`config.mk`:
```
export PLATFORM = ihp-sg13g2
export DESIGN_NAME = store_commit_queue
export DESIGN_NICKNAME = d
export VERILOG_FILES = /design/src/rtl/store_commit_queue.sv
export SDC_FILE = /design/constraint.sdc
export NUM_CORES = 1
export LEC_CHECK = 0
export ABC_AREA = 1
export BUFFER_PORTS_ARGS = -buffer_cell sg13g2_buf_2
export CAP_MARGIN = 10
export CELL_PAD_IN_SITES_DETAIL_PLACEMENT = 0
export CELL_PAD_IN_SITES_GLOBAL_PLACEMENT = 1
export CORE_AREA = 22 22 296 299
export CTS_CLUSTER_DIAMETER = 200
export CTS_CLUSTER_SIZE = 5
export DETAILED_ROUTE_END_ITERATION = 12
export DIE_AREA = 0 0 318 321
export PLACE_DENSITY = 0.76
export SETUP_SLACK_MARGIN = 0.4
export SYNTH_ARGS = -nofsm -noshare
export SYNTH_HDL_FRONTEND = slang
export SYNTH_SLANG_ARGS = --single-unit
```
`constraint.sdc`:
```
create_clock -name clk -period 1.26 [get_ports clk]
set_input_delay 0.063 -clock clk [delete_from_list [all_inputs] [get_ports clk]]
set_output_delay 0.063 -clock clk [all_outputs]
set_load 0.02 [all_outputs]
```
`src/rtl/store_commit_queue.sv`:
```
// store_commit_queue: in-order store queue that holds destructive memory ops
// until their instruction id retires, then drains committed heads in order.
// Optional store-to-load forwarding search: define SQ_FORWARD_EN.

package store_commit_queue_pkg;
    typedef struct packed {
        logic [31:0] addr;
        logic [3:0]  be;
        logic [2:0]  fn3;
        logic [31:0] data;
        logic [1:0]  subunit;
        logic        is_amo;
        logic [4:0]  amo_type;
    } sq_entry_t;
endpackage

module store_commit_queue
    import store_commit_queue_pkg::*;
#(
    parameter int unsigned DEPTH = 4,
    parameter int unsigned ID_W  = 4
) (
    input  logic            clk,
    input  logic            rst,
    input  logic            enq_valid,
    output logic            enq_ready,
    input  logic [ID_W-1:0] enq_id,
    input  sq_entry_t       enq_entry,
    input  logic            retire_valid,
    input  logic [ID_W-1:0] retire_id,
    input  logic            flush,
    output logic            out_valid,
    output sq_entry_t       out_entry,
    input  logic            out_ready,
    output logic            sq_empty,
    output logic            no_commited_ops_pending,
    input  logic [31:0]     fwd_addr,
    output logic            fwd_hit,
    output logic [31:0]     fwd_data
);

    localparam int unsigned IDX_W = $clog2(DEPTH);
    localparam int unsigned PTR_W = IDX_W + 1;

    logic [PTR_W-1:0] head;
    logic [PTR_W-1:0] tail;
    logic [DEPTH-1:0] valid;
    logic [DEPTH-1:0] committed;
    logic [ID_W-1:0]  ids     [DEPTH];
    sq_entry_t        entries [DEPTH];

    logic [IDX_W-1:0] head_idx;
    logic [IDX_W-1:0] tail_idx;
    logic             full;
    logic             enq_fire;
    logic             deq_fire;
    logic             enq_commit;
    logic [DEPTH-1:0] commit_nxt;
    logic [PTR_W-1:0] keep_cnt;

    assign head_idx   = head[IDX_W-1:0];
    assign tail_idx   = tail[IDX_W-1:0];
    assign full       = (head_idx == tail_idx) && (head[PTR_W-1] != tail[PTR_W-1]);
    assign enq_ready  = ~full;
    assign enq_fire   = enq_valid & ~full & ~flush;
    assign out_valid  = valid[head_idx] & committed[head_idx];
    assign out_entry  = entries[head_idx];
    assign deq_fire   = out_valid & out_ready;
    assign enq_commit = retire_valid && (retire_id == enq_id);

    assign sq_empty                = (head == tail);
    assign no_commited_ops_pending = ~|(valid & committed);

    // Committed view after this cycle's retire, and how many entries survive a flush
    always_comb begin
        commit_nxt = '0;
        keep_cnt   = '0;
        for (int i = 0; i < DEPTH; i++) begin
            commit_nxt[i] = committed[i] | (valid[i] & retire_valid & (ids[i] == retire_id));
            if (valid[i] && commit_nxt[i]) begin
                keep_cnt = keep_cnt + PTR_W'(1);
            end
        end
    end

    // Pointer and per-entry status bookkeeping
    always_ff @(posedge clk) begin
        if (rst) begin
            head      <= '0;
            tail      <= '0;
            valid     <= '0;
            committed <= '0;
        end else begin
            committed <= commit_nxt & valid;
            if (flush) begin
                // Committed entries are contiguous from head, so tail rolls back to just past them
                for (int i = 0; i < DEPTH; i++) begin
                    if (valid[i] && !commit_nxt[i]) begin
                        valid[i]     <= 1'b0;
                        committed[i] <= 1'b0;
                    end
                end
                tail <= head + keep_cnt;
            end else if (enq_fire) begin
                valid[tail_idx]     <= 1'b1;
                committed[tail_idx] <= enq_commit;
                tail                <= tail + PTR_W'(1);
            end
            if (deq_fire) begin
                valid[head_idx]     <= 1'b0;
                committed[head_idx] <= 1'b0;
                head                <= head + PTR_W'(1);
            end
        end
    end

    // Payload storage, written only on accepted enqueue
    always_ff @(posedge clk) begin
        if (enq_fire) begin
            ids[tail_idx]     <= enq_id;
            entries[tail_idx] <= enq_entry;
        end
    end

`ifdef SQ_FORWARD_EN
    // Youngest matching store wins: scan oldest to youngest, later hits override
    always_comb begin : fwd_search
        logic [IDX_W-1:0] fidx;
        fwd_hit  = 1'b0;
        fwd_data = '0;
        fidx     = '0;
        for (int i = 0; i < DEPTH; i++) begin
            fidx = head_idx + IDX_W'(i);
            if (valid[fidx] && (entries[fidx].addr[31:2] == fwd_addr[31:2]) &&
                (entries[fidx].be != 4'h0)) begin
                fwd_hit  = 1'b1;
                fwd_data = entries[fidx].data;
            end
        end
    end
`else
    logic unused_fwd_addr;
    assign unused_fwd_addr = ^fwd_addr;
    assign fwd_hit         = 1'b0;
    assign fwd_data        = '0;
`endif

endmodule
```
[After elaboration in Yosys (flattened, before gate mapping)]
Memory sizes are Yosys's and may differ from the RTL's. A register that Yosys moved wholly into a read port is not among the register bits.
Index checks and enable logic that the tools add are counted.
Word-level totals
  register bits after elaboration: 14
  bits in latches: 0
  memory bits (writable): 332
  ROM bits: 0
  word-level logic and storage cells: 102
  memories kept: 2
Operators by class
  add/subtract/negate cells: 6
  multipliers: 0
  divide/modulo/power cells: 0
  order comparisons: 4
  equal/unequal tests: 8
  shifts and indexed selects: 0
  multiplexer cells: 35
  bitwise logic cells: 24
  reductions and logical operators: 19
Memory list
  entries: depth 4, width 79, read ports 1, clocked after Yosys merged registers in 1, wr ports 1, line 50  | sq_entry_t entries [DEPTH];
  ids: depth 4, width 4, read ports 4, clocked after Yosys merged registers in 0, wr ports 1, line 49  | logic [ID_W-1:0] ids [DEPTH];
Operator list (count)
  $mux 4: 8
  $eq 4x4->1: 5
  $and 4x4->4: 4
  $add 3x1->3 const B: 5
  $mux 1: 15
  $mux 3: 5
  $and 1x1->1: 12
  $logic_and 1x1->1: 12
  $lt 2x3->1 const B: 2
  $logic_not 1->1: 5
  $bmux 1 s2: 2
  $bwmux 4: 1
  $demux 1 s2: 2
  $ge 2x1->1 const B: 2
  $mux 2: 2
  $not 4->4: 1
  $or 1x1->1: 4
  $or 4x4->4: 1
  $reduce_or 4->1: 1
  $add 3x3->3: 1
  $eq 3x3->1: 1
  $eq 2x2->1: 1
  $not 1->1: 2
  $reduce_bool 2->1: 1
  $ne 1x1->1: 1

[Logic depth before layout (Yosys ltp)]
Gate-level depths: netlist of run 1.
An unclocked memory read counts as a cell.
  depth after elaboration: 14
  gate-level depth with buffers: 20
  mapped depth without buffers: 19

[Worst setup path after synthesis of run 1]
Ideal clock, no wire load.
  path kind: reg-to-reg
  start point: register tail[1]
  end point: memory entries[0][63] (netlist name)
  setup time: 0.128 ns
  arrival: 1.194 ns
  slack: -0.061 ns
  cell stages (with the launch flop): 12
  buffers on the path: 4
  period minus slack after synthesis: 1.321 ns
  cell sequence: dfrbpq_1 buf_2 xnor2_1 nand3_1 nand2_1 nor2_2 nand3_1 buf_2 buf_4 buf_2 nand2_1 o21ai_1
On the way
  longest elaborated chain between the ends: 7
Ends and longest elaborated chain
  start, declared: line 46  | logic [PTR_W-1:0] tail;
  start signal, assigned: line 103  | tail <= head + keep_cnt;
  start signal, assigned: line 107  | tail <= tail + PTR_W'(1);
  $eq 2x2->1: line 63  | assign full = (head_idx == tail_idx) && (head[PTR_W-1] != tail[PTR_W-1]);
  $logic_and 1x1->1: line 63
  $not 1->1
  net enq_ready: line 26  | output logic enq_ready,
  $and 1x1->1 (2 in a row): line 65  | assign enq_fire = enq_valid & ~full & ~flush;
  $mux 1: line 119  | if (enq_fire) begin
  $mux 1 (not written as such): line 121  | entries[tail_idx] <= enq_entry;
  end, declared: line 50
The timed path passes the listed nets, and every way through them passes these cells.

==> results of run 1 <==
logic make-up (layout without fill, tap and decap cells):
| kind of cell | count (synthesis) | in the layout | share of synthesized area |
|---|---|---|---|
| buf+inv | 282 | 892 | 0.07059 |
| xor+xnor | 15 | 15 | 0.007353 |
| simple gates | 612 | 612 | 0.1547 |
| compound gates | 603 | 603 | 0.1911 |
| other cells | 2 | 381 | 0.0004902 |
| flops | 348 | 348 | 0.5758 |
final cells by class:
| cell class | count | area, um^2 |
|---|---|---|
| Clock buffer | 101 | 4407 |
| Clock inverter | 1 | 7.258 |
| Fill cell | 3221 | 23820 |
| Inverter | 114 | 669.5 |
| Multi-Input combinational cell | 1230 | 12160 |
| Sequential cell | 348 | 17070 |
| Tie cell | 381 | 2765 |
| Timing Repair Buffer | 676 | 14600 |
where the power goes:
group          total, mW  switching [mW]  internal [mW]
sequential          19.4            1.15           18.2
combinational       4.64            2.29           2.34
clock               15.4            4.28           11.1
sequential cells by signal (all words and copies together) (netlist names), named ones only:
name	count
committed	4
entries	316
head	3
ids	16
tail	3
valid	4
cell usage after synthesis:
| master | count |
|---|---|
| nand3b_1 | 1 |
| nor2_2 | 3 |
| buf_2 | 57 |
| nand2_1 | 526 |
| nor2_1 | 31 |
| tiehi | 1 |
| nor4_1 | 1 |
| o21ai_1 | 334 |
| buf_1 | 103 |
| inv_1 | 108 |
| nand2b_1 | 8 |
| nor3_1 | 6 |
| a21oi_1 | 175 |
| nor2b_1 | 8 |
| dfrbpq_1 | 348 |
| a22oi_1 | 87 |
| nand2_2 | 14 |
| a221oi_1 | 2 |
| xor2_1 | 6 |
| a21o_1 | 3 |
| buf_16 | 1 |
| xnor2_1 | 9 |
| buf_4 | 3 |
| buf_8 | 4 |
| a21oi_2 | 2 |
| nand3_1 | 12 |
| tielo | 1 |
| inv_4 | 3 |
| nand4_1 | 2 |
| inv_2 | 3 |
timing repair:
action                                  CTS  global route
endpoints found under the setup margin  431           431
resized for setup                       529           368
setup buffers                            64            48
hold endpoints to repair                338             0
pin swaps                               100           132
hold buffers                             85             0
worst max-delay path by stage:
stage / startpoint / end / slack [ps]
finish: ids[1][1]$_DFFE_PP_ / tail[1]$_SDFFE_PP0P_ / -200
global placement: retire_id[2] / tail[2]$_SDFFE_PP0P_ / -150
CTS: flip-flop / out_entry[14] / -170
floorplan: ids[1][1]$_DFFE_PP_ / tail[2]$_SDFFE_PP0P_ / -40
detailed placement: retire_id[2] / tail[2]$_SDFFE_PP0P_ / -200
global route: ids[1][0]$_DFFE_PP_ / tail[2]$_SDFFE_PP0P_ / -310
critical path, cell delays in order (launching register included):
cell,delay (ps)
dfrbpq_2,180
nand2b_1,80
nand2_2,60
nor2b_1,60
nor2b_2,110
nor2_2,50
nand2_2,40
nand3_1,90
nand2_2,90
nand3_1,110
nand3_1,80
buf_1,90
nor2b_1,120
xnor2_1,110
a21oi_1,70
routing by layer:
layer	vias to the layer above	track usage	routed length [um]
Metal5	-	0	0
Metal3	256	0.1368	29920
Metal1	8066	-	-
Metal4	0	0.0007132	1500
Metal2	7007	0.2161	40960
==> metrics.log, run 1 <==
INFO  metric setup_viol = roughly 280
INFO  metric utilization = 0.6845
INFO  metric most-common-layout-cells = 348 x tiehi, 337 x dfrbpq_1, 334 x o21ai_1, 332 x nand2_2, 286 x buf_16
INFO  metric violations = max-fanout violations, negative setup slack
INFO  metric max_fanout_violation_count = 1
INFO  metric synth_cell_type_count = 30
INFO  metric taps = 0
INFO  metric tightest_slew = 218.3 ps
INFO  metric preCtsSetupSlack = -198.1 ps
INFO  metric dpl_cell_area = 36,460 um^2
INFO  metric power.total = just under 40 mW
INFO  metric ios = 241
INFO  metric tritoncts.num_buffers = 87
INFO  metric htreeDepth = 4
INFO  metric leading_cell_type_in_the_layout_fill_and_taps_excluded = tiehi
INFO  metric grt_pass1_wl = 106,000 um
INFO  metric synth_top_area_frac = 0.5758
INFO  metric sink_count = 348
INFO  metric rsz0062_at_grt = true
INFO  metric fp.coreArea = roughly 75,000 um^2
INFO  metric finalMaxSlewViolations = 0
INFO  metric antenna_cells = 0
INFO  metric globalRouteOverflowTotal = 0
INFO  metric die_height = 321 um
INFO  metric detailedRoute.firstPassIterationCount = 5
INFO  metric critPathRequiredTime = 1540 ps
INFO  metric final_hold_viol_count = 0
INFO  metric area_delta_synth_final = 74.52%
INFO  metric totalWireLength = 72,380 um
INFO  metric drt_iter0_markers = 679
INFO  metric clk_root_buffer_cell = buf_8
INFO  metric final-instance-count-excl-fill = 2,851
INFO  metric yosys_warnings = 1
INFO  metric worstHoldPathType = in -> reg
INFO  metric min_delay_path_depth = 4
INFO  metric number_of_global_route_vias_before_repair = 15,780
INFO  metric place.gp.congestion = about 0.53
INFO  metric total_leakage_power = 2105 nW
INFO  metric stdcell_area = just over 50,000 um^2
INFO  metric vias_per_cell = 5.377
INFO  metric top_post_synthesis_cells_by_area = dfrbpq_1 58%, nand2_1 13%, o21ai_1 10%
INFO  metric fin_worst_skew = 5.680 ps
INFO  metric post_drt_wl_per_cell = ~25 um
INFO  metric drc = 0
INFO  metric start_kind = flip-flop
INFO  metric worst_r2r_path_depth = 14
INFO  metric worst_r2r_dst = tail[1]$_SDFFE_PP0P_
INFO  metric post_synth.cell_area_avg = 15.90 um^2
INFO  metric floorplan.initialDensity = 0.3922
INFO  metric placed_cells = 2,552
INFO  metric achievable-frequency = 683.1 MHz
INFO  metric timing.rr.start = ids[1][1]$_DFFE_PP_
INFO  metric netlist_area = approximately 30,000 um^2
INFO  metric worst_setup_hold_path_clk_slew = 20 ps
INFO  metric layout_setup_ws = -203.9 ps
INFO  metric crit_fanout = 4
INFO  metric dr_total_vias = 15,330
INFO  metric row_count = 73
INFO  metric io_buffers = roughly 180
INFO  metric fin_setup_tns = -9904 ps
INFO  metric setup_slack_of_the_worst_register_to_register_path = -200 ps
INFO  metric synth_seq_area_share = 0.5758
INFO  metric status = finished with violations
INFO  metric period_minus_slack = ~1500 ps
INFO  metric drtAntennaViolNets = 0
INFO  metric dp_hpwl = 47,930 um
INFO  metric synth.ff_latch_count = 348
INFO  metric antenna_violations_before_repair = 0
INFO  metric signal_arrival_time_at_the_worst_endpoint = 1750 ps
INFO  metric pwr_density_cell = 762.4 nW/um^2
INFO  metric dieArea = a little over 100,000 um^2
INFO  metric whs_endpoint = ids[3][2]$_DFFE_PP_
INFO  metric slew_headroom = 0.9129
INFO  metric setup.worst_path.class = reg -> reg
INFO  metric max_cap_viol_count = 0
INFO  metric netlist_instances = 1,862
INFO  metric worst_hold_margin = ~38 ps
INFO  metric clk_path_buf_depth = 3
INFO  metric tritoncts = done
INFO  metric synth_top_area_cell = dfrbpq_1
INFO  metric pin_count_of_the_biggest_net_entering_global_routing = 17
INFO  metric share_of_post_route_cells_with_drive_strength_above_1 = 0.3623
INFO  metric worstSetupEndpointType = flip-flop
INFO  metric hp-start = enq_id[2]
INFO  metric fraction_of_the_cycle_the_final_worst_path_needs = 1.162
INFO  metric global_route.usage.total = 0.08627
INFO  metric peakVddDrop = 0.02483 V
INFO  metric dieWidth = 318 um
INFO  metric clk_latency = 400 ps
INFO  metric finalNetCount = 2,963
(Power assumes the default switching activity.)
==> inputs of run 2 (changes only) <==
Settings changed: HOLD_SLACK_MARGIN set to 0.08, SLEW_MARGIN set to 20.
==> metrics.log, run 2 (synthesized netlist as in run 1, its figures left out) <==
INFO  metric stdcell_area = 51,710 um^2 (was 51,680 um^2)
INFO  metric largest_register = entries (unchanged)
INFO  metric rsz0062_at_grt = true (unchanged)
INFO  metric finalMaxSlewViolations = 0 (unchanged)
INFO  metric totalWireLength = 72,210 um (was 72,380 um)
INFO  metric final.fill_count = 3,218 (was 3,221)
INFO  metric dpl_cell_area = 36,460 um^2 (unchanged)
INFO  metric critical_path.cell_chain = nand2b_1 -> nand2_2 -> nor2b_1 -> nor2b_2 -> nor2_2 -> nand2_2 -> nand3_1 -> nand2_2 -> nand3_1 -> nand3_1 -> buf_1 -> nor2b_1 -> xnor2_1 -> a21oi_1 (unchanged)
INFO  metric pwr_density_cell = 762.5 nW/um^2 (was 762.4 nW/um^2)
INFO  metric power.share.clock = 0.391 (about the same)
INFO  metric global_route.usage.total = 0.08632 (was 0.08627)
INFO  metric antenna_cells = 0 (unchanged)
INFO  metric clk_latency = 410 ps (was 400 ps)
INFO  metric clk_path_buf_depth = 3 (unchanged)
INFO  metric metal4WireLength = 1522 um (was 1500 um)
INFO  metric period_minus_slack = 1459 ps (was 1464 ps)
INFO  metric detailedRoute.firstPassIterationCount = 4 (was 5)
INFO  metric share_of_post_route_cells_with_drive_strength_above_1 = 0.3655 (was 0.3623)
INFO  metric crit_fanout = 4 (unchanged)
INFO  metric dieArea = 102,100 um^2 (unchanged)
INFO  metric setup.worst_path.class = reg -> reg (unchanged)
INFO  metric drc = 0 (unchanged)
INFO  metric total_leakage_power = 2104 nW (was 2105 nW)
INFO  metric grt_pass1_wl = 106,000 um (about the same)
INFO  metric post_drt_wl_per_cell = 25.33 um (was 25.39 um)
INFO  metric pin_count_of_the_biggest_net_entering_global_routing = 17 (unchanged)
INFO  metric p_seq_frac = 0.491 (about the same)
INFO  metric leading_cell_type_in_the_layout_fill_and_taps_excluded = tiehi (unchanged)
INFO  metric floorplan.initialDensity = 0.3922 (unchanged)
INFO  metric tritoncts = done (unchanged)
INFO  metric slew_headroom = 0.9161 (was 0.9129)
INFO  metric max_fanout_violation_count = 1 (unchanged)
INFO  metric vias_per_cell = 5.376 (was 5.377)
INFO  metric number_of_global_route_vias_before_repair = 15,780 (about the same)
INFO  metric switchingPower = 7.733 mW (was 7.721 mW)
INFO  metric htreeDepth = 4 (unchanged)
INFO  metric final_hold_viol_count = 0 (unchanged)
INFO  metric fp.coreArea = 75,500 um^2 (unchanged)
INFO  metric sink_count = 348 (unchanged)
INFO  metric comb_power_share = 0.118 (about the same)
INFO  metric power.total = 39.43 mW (was 39.40 mW)
INFO  metric io_buffers = 175 (unchanged)
INFO  metric top_regs = entries x316, ids x16 (unchanged)
INFO  metric drt_iter0_markers = 660 (was 679)
INFO  metric critPathRequiredTime = 1540 ps (about the same)
INFO  metric dp_hpwl = 47,930 um (unchanged)
INFO  metric setup_viol = 270 (was 281)
INFO  metric finalNetCount = 2,963 (unchanged)
INFO  metric worstHoldPathType = in -> reg (unchanged)
INFO  metric final-instance-count-excl-fill = 2,851 (unchanged)
INFO  metric max_cap_viol_count = 0 (unchanged)
INFO  metric fin_worst_skew = 5.226 ps (was 5.680 ps)
INFO  metric cpLargestDelayFamily = simple AND/OR/NAND/NOR gates (unchanged)
INFO  metric start_kind = flip-flop (unchanged)
INFO  metric worstPathBufferInverterCount = 1 (unchanged)
INFO  metric fraction_of_the_cycle_the_final_worst_path_needs = 1.158 (was 1.162)
INFO  metric tightest_slew = 210.5 ps (was 218.3 ps)
INFO  metric total_area_of_multi_input_combinational_cells = 12,200 um^2 (was 12,160 um^2)
INFO  metric status = finished with violations (unchanged)
INFO  metric ios = 241 (unchanged)
INFO  metric globalRouteOverflowTotal = 0 (unchanged)
INFO  metric fin_setup_tns = -9625 ps (was -9904 ps)
INFO  metric signal_arrival_time_at_the_worst_endpoint = 1740 ps (was 1750 ps)
INFO  metric dr_total_vias = 15,330 (about the same)
INFO  metric sw_frac_of_total = 0.1961 (was 0.1960)
INFO  metric slowest_delay = 180 ps (about the same)
INFO  metric worstSetupEndpointType = flip-flop (unchanged)
INFO  metric achievable-frequency = 685.4 MHz (was 683.1 MHz)
INFO  metric most-common-layout-cells = 348 x tiehi, 342 x nand2_2, 337 x dfrbpq_1, 334 x o21ai_1, 286 x buf_16 (was 348 x tiehi, 337 x dfrbpq_1, 334 x o21ai_1, 332 x nand2_2, 286 x buf_16)
INFO  metric worst_setup_hold_path_clk_slew = 20 ps (about the same)
INFO  metric holdBufCountCts = 86 (was 85)
INFO  metric layout_setup_ws = -199.0 ps (was -203.9 ps)
INFO  metric placed_cells = 2,552 (unchanged)
INFO  metric row_count = 73 (unchanged)
INFO  metric largest_reg_flops = 316 (unchanged)
INFO  metric die_height = 321 um (unchanged)
INFO  metric area_delta_synth_final = 74.62% (was 74.52%)
INFO  metric violations = max-fanout violations, negative setup slack (unchanged)
INFO  metric taps = 0 (unchanged)
INFO  metric dieWidth = 318 um (unchanged)
INFO  metric antenna_violations_before_repair = 0 (unchanged)
INFO  metric route.top_layer_used = Metal4 (unchanged)
INFO  metric metal2_length = 40,870 um (was 40,960 um)
INFO  metric p_int = 31.69 mW (was 31.68 mW)
INFO  metric drtAntennaViolNets = 0 (unchanged)
INFO  metric slowest_stage = dfrbpq_2 (unchanged)
INFO  metric tritoncts.num_buffers = 87 (unchanged)
INFO  metric area_taken_by_flip_flops_and_latches = 17,070 um^2 (unchanged)
INFO  metric clk_root_buffer_cell = buf_8 (unchanged)
INFO  metric place.gp.congestion = 0.5321 (unchanged)
INFO  metric peakVddDrop = 0.01942 V (was 0.02483 V)
INFO  metric worst_hold_margin = 47.06 ps (was 37.90 ps)
INFO  metric wl_metal3 = 29,810 um (was 29,920 um)
run 2: cell types whose count changed in the layout (fill, tap and decap cells not counted), sizes merged:
cell / previous run / this run
dlygate4sd3: 85 / 86
buf: 692 / 691
run 2: final timing paths:
check,from,to,slack [ps],cells past startpoint
worst max-delay path,ids[1][1]$_DFFE_PP_,tail[1]$_SDFFE_PP0P_,-200,14
worst min-delay path,enq_valid,tail[2]$_SDFFE_PP0P_,50,6
worst max register to register,ids[1][1]$_DFFE_PP_,tail[1]$_SDFFE_PP0P_,-200,14
worst min register to register,entries[2][19]$_DFFE_PP_,entries[2][19]$_DFFE_PP_,280,2
run 2: per-stage QoR:
stage / util / setup WS [ps]
2_1_floorplan: - / -35.10
3_3_place_gp: 0.4830 / -153.4
5_1_grt: 0.6849 / -307.3
4_1_cts: 0.6321 / -174.8
6_report: 0.6849 / -199.0
3_5_place_dp: 0.4830 / -198.1
run 2: per-layer routing:
metal,global-route usage,vias up
Metal5,0,-
Metal4,0.0007132,0
Metal3,0.1368,282
Metal2,0.2164,6984
Metal1,-,8060
run 2: repair_timing:
item                                    in CTS  in global routing
gates resized for setup                    529                376
pin swaps                                  100                131
setup buffers                               64                 47
gates cloned                                 0                  0
endpoints found under the setup margin     431                431
endpoints found under the hold margin      348                  3
run 2: tightest hold or removal path, cell delays in order:
cell and delay (ps):
buf_2 60, nand2_2 50, buf_1 80, o21ai_1 80
nand2_2 40, a21oi_2 40
run 2: final cells by class:
type,count,area share
inverter,114,0.01295
clock buffer,101,0.08523
timing repair buffer,676,0.2822
clock inverter,1,0.0001404
tie,381,0.05348
multi-input combinational,1230,0.2359
sequential,348,0.3301
run 2: power by group through the flow:
stage	clock, mW	combinational (mW)	sequential, mW
5_1_grt	16.0	5.13	19.5
4_1_cts	15.5	4.27	19.2
3_3_place_gp	0	3.58	19.1
2_1_floorplan	0	2.67	19.0
6_report	15.4	4.65	19.4
3_5_place_dp	0	3.67	19.2
==> inputs of run 3 (changes only) <==
Settings changed: CORE_AREA 22 22 296 299 to 30 30 304 307, DIE_AREA 0 0 318 321 to 0 0 334 337.
==> metrics.log, run 3 (synthesized netlist as in run 1, its figures left out) <==
INFO  metric status = finished with violations (unchanged)
INFO  metric violations = max-fanout violations, negative setup slack (unchanged)
INFO  metric tightest_slew = 282.1 ps (was 210.5 ps)
INFO  metric pwr_density_cell = 753.8 nW/um^2 (was 762.5 nW/um^2)
INFO  metric tritoncts.num_buffers = 87 (unchanged)
INFO  metric top_regs = entries x316, ids x16 (unchanged)
INFO  metric post_drt_wl_per_cell = 27.28 um (was 25.33 um)
INFO  metric slowest_stage = dfrbpq_2 (unchanged)
INFO  metric layout_setup_ws = -247.5 ps (was -199.0 ps)
INFO  metric fin_worst_skew = 10.74 ps (was 5.226 ps)
INFO  metric share_of_post_route_cells_with_drive_strength_above_1 = 0.3741 (was 0.3655)
INFO  metric sink_count = 348 (unchanged)
INFO  metric fp.coreArea = 75,500 um^2 (unchanged)
INFO  metric slowest_delay = 200 ps (was 180 ps)
INFO  metric utilization = 0.6975 (was 0.6849)
INFO  metric drc = 0 (unchanged)
INFO  metric max_fanout_violation_count = 1 (unchanged)
INFO  metric taps = 0 (unchanged)
INFO  metric floorplan.initialDensity = 0.3922 (unchanged)
INFO  metric row_count = 73 (unchanged)
INFO  metric critPathRequiredTime = 1540 ps (about the same)
INFO  metric total_leakage_power = 2073 nW (was 2104 nW)
INFO  metric crit_path_frequent_cell = buf_1
INFO  metric clk_path_buf_depth = 3 (unchanged)
INFO  metric worstSetupEndpointType = flip-flop (unchanged)
INFO  metric largest_register = entries (unchanged)
INFO  metric setup_viol = 273 (was 270)
INFO  metric die_height = 337 um (was 321 um)
INFO  metric slew_headroom = 0.8875 (was 0.9161)
INFO  metric start_kind = flip-flop (unchanged)
INFO  metric dp_hpwl = 50,770 um (was 47,930 um)
INFO  metric drtAntennaViolNets = 0 (unchanged)
INFO  metric area_delta_synth_final = 77.81% (was 74.62%)
INFO  metric max_cap_viol_count = 0 (unchanged)
INFO  metric largest_reg_flops = 316 (unchanged)
INFO  metric antenna_violations_before_repair = 0 (unchanged)
INFO  metric final-instance-count-excl-fill = 2,868 (was 2,851)
INFO  metric setup.worst_path.class = reg -> reg (unchanged)
INFO  metric period_minus_slack = 1508 ps (was 1459 ps)
INFO  metric clk_root_buffer_cell = buf_8 (unchanged)
INFO  metric power.total = 39.69 mW (was 39.43 mW)
INFO  metric final_hold_viol_count = 0 (unchanged)
INFO  metric htreeDepth = 4 (unchanged)
INFO  metric vias_per_cell = 5.454 (was 5.376)
INFO  metric pin_count_of_the_biggest_net_entering_global_routing = 17 (unchanged)
INFO  metric drt_iter0_markers = 850 (was 660)
INFO  metric detailedRoute.firstPassIterationCount = 5 (was 4)
INFO  metric totalWireLength = 78,240 um (was 72,210 um)
INFO  metric final.fill_count = 3,100 (was 3,218)
INFO  metric antenna_cells = 0 (unchanged)
INFO  metric number_of_global_route_vias_before_repair = 15,840 (was 15,780)
INFO  metric leading_cell_type_in_the_layout_fill_and_taps_excluded = tiehi (unchanged)
INFO  metric holdBufCountCts = 86 (unchanged)
INFO  metric dr_total_vias = 15,640 (was 15,330)
INFO  metric place.gp.congestion = 0.5248 (was 0.5321)
INFO  metric critical_path.cell_chain = nand2b_1 -> nor2b_1 -> nand3_1 -> nand2_2 -> buf_2 -> buf_2 -> buf_2 -> buf_2 -> buf_2 -> buf_1 -> buf_1 -> buf_1 -> buf_1 -> buf_1 -> buf_1 -> nand2_1 -> a21oi_1 (was nand2b_1 -> nand2_2 -> nor2b_1 -> nor2b_2 -> nor2_2 -> nand2_2 -> nand3_1 -> nand2_2 -> nand3_1 -> nand3_1 -> buf_1 -> nor2b_1 -> xnor2_1 -> a21oi_1)
INFO  metric grt_pass1_wl = 110,200 um (was 106,000 um)
INFO  metric placed_cells = 2,558 (was 2,552)
INFO  metric crit_fanout = 4 (unchanged)
INFO  metric clk_latency = 410 ps (about the same)
INFO  metric worst_setup_hold_path_clk_slew = 20 ps (about the same)
INFO  metric dieWidth = 334 um (was 318 um)
INFO  metric ios = 241 (unchanged)
INFO  metric stdcell_area = 52,660 um^2 (was 51,710 um^2)
INFO  metric tritoncts = done (unchanged)
INFO  metric rsz0062_at_grt = true (unchanged)
INFO  metric fraction_of_the_cycle_the_final_worst_path_needs = 1.196 (was 1.158)
INFO  metric achievable-frequency = 663.3 MHz (was 685.4 MHz)
INFO  metric finalNetCount = 2,981 (was 2,963)
INFO  metric most-common-layout-cells = 348 x tiehi, 336 x dfrbpq_1, 334 x o21ai_1, 324 x nand2_2, 307 x buf_16 (was 348 x tiehi, 342 x nand2_2, 337 x dfrbpq_1, 334 x o21ai_1, 286 x buf_16)
INFO  metric finalMaxSlewViolations = 0 (unchanged)
INFO  metric globalRouteOverflowTotal = 0 (unchanged)
INFO  metric peakVddDrop = 0.01574 V (was 0.01942 V)
INFO  metric dpl_cell_area = 36,600 um^2 (was 36,460 um^2)
INFO  metric io_buffers = 175 (unchanged)
INFO  metric signal_arrival_time_at_the_worst_endpoint = 1790 ps (was 1740 ps)
INFO  metric dieArea = 112,600 um^2 (was 102,100 um^2)
INFO  metric worstHoldPathType = in -> reg (unchanged)
INFO  metric global_route.usage.total = 0.08243 (was 0.08632)
[run 3: cell types whose count changed in the layout (fill, tap and decap cells not counted), moves of 3 or more]
cell     previous run  this run
buf_2             193       204
nand2_2           342       324
nand2_1           198       216
inv_2               7        10
a21oi_2            90       103
a21oi_1            87        74
buf_16            286       307
inv_1             101        98
buf_1             126       112
[run 3: where the power goes]
group	switching (mW)	internal (mW)	total, mW
logic	2.40	2.41	4.82
clock network	4.36	11.1	15.5
registers	1.19	18.2	19.4
total	7.95	31.7	39.7
[run 3: worst max-delay path: cells and delay by family (launching register included)]
kind / cells / cell delay [ps]
flip-flops: 1 / 200
AO/OA/AOI/OAI: 1 / 60
buffers and inverters: 11 / 710
AND/OR/NAND/NOR: 5 / 390
[run 3: worst paths after layout]
| check | depth (start not counted) | endpoint | slack (ps) | from |
|---|---|---|---|---|
| min | 6 | tail[2]$_SDFFE_PP0P_ | 50 | enq_valid |
| min reg2reg | 2 | entries[0][43]$_DFFE_PP_ | 280 | entries[0][43]$_DFFE_PP_ |
| max reg2reg | 17 | committed[1]$_SDFF_PP0_ | -250 | ids[1][2]$_DFFE_PP_ |
| max | 17 | committed[1]$_SDFF_PP0_ | -250 | ids[1][2]$_DFFE_PP_ |
[run 3: area by class of cell]
type,instances,area (um^2),area share
Clock inverter,1,7.258,0.0001378
Tie cell,381,2765,0.05251
Multi-Input combinational cell,1230,12210,0.2319
Timing Repair Buffer,694,15530,0.2949
Sequential cell,348,17070,0.3242
Clock buffer,100,4400,0.08356
Inverter,114,675.0,0.01282
[run 3: what timing repair did]
action	CTS	global route
hold endpoints to repair	348	1
setup buffers	84	39
endpoints found under the setup margin	431	431
resized for setup	577	377
pin swaps	92	114
[run 3: routing by layer]
layer,GRT usage,vias up,routed length (um)
Metal3,0.1287,298,31730
Metal1,-,8073,-
Metal5,0,-,0
Metal4,0.001930,0,2154
Metal2,0.2076,7270,44350
[run 3: per-stage QoR]
step	TNS, ps	setup WS, ps	hold WS (ps)
3_5_place_dp	-7364	-212.6	279.2
6_report	-12660	-247.5	54.13
2_1_floorplan	-2103	-35.10	179.9
4_1_cts	-12980	-182.4	-4.729
5_1_grt	-54130	-361.9	15.01
3_3_place_gp	-1021	-165.3	276.6
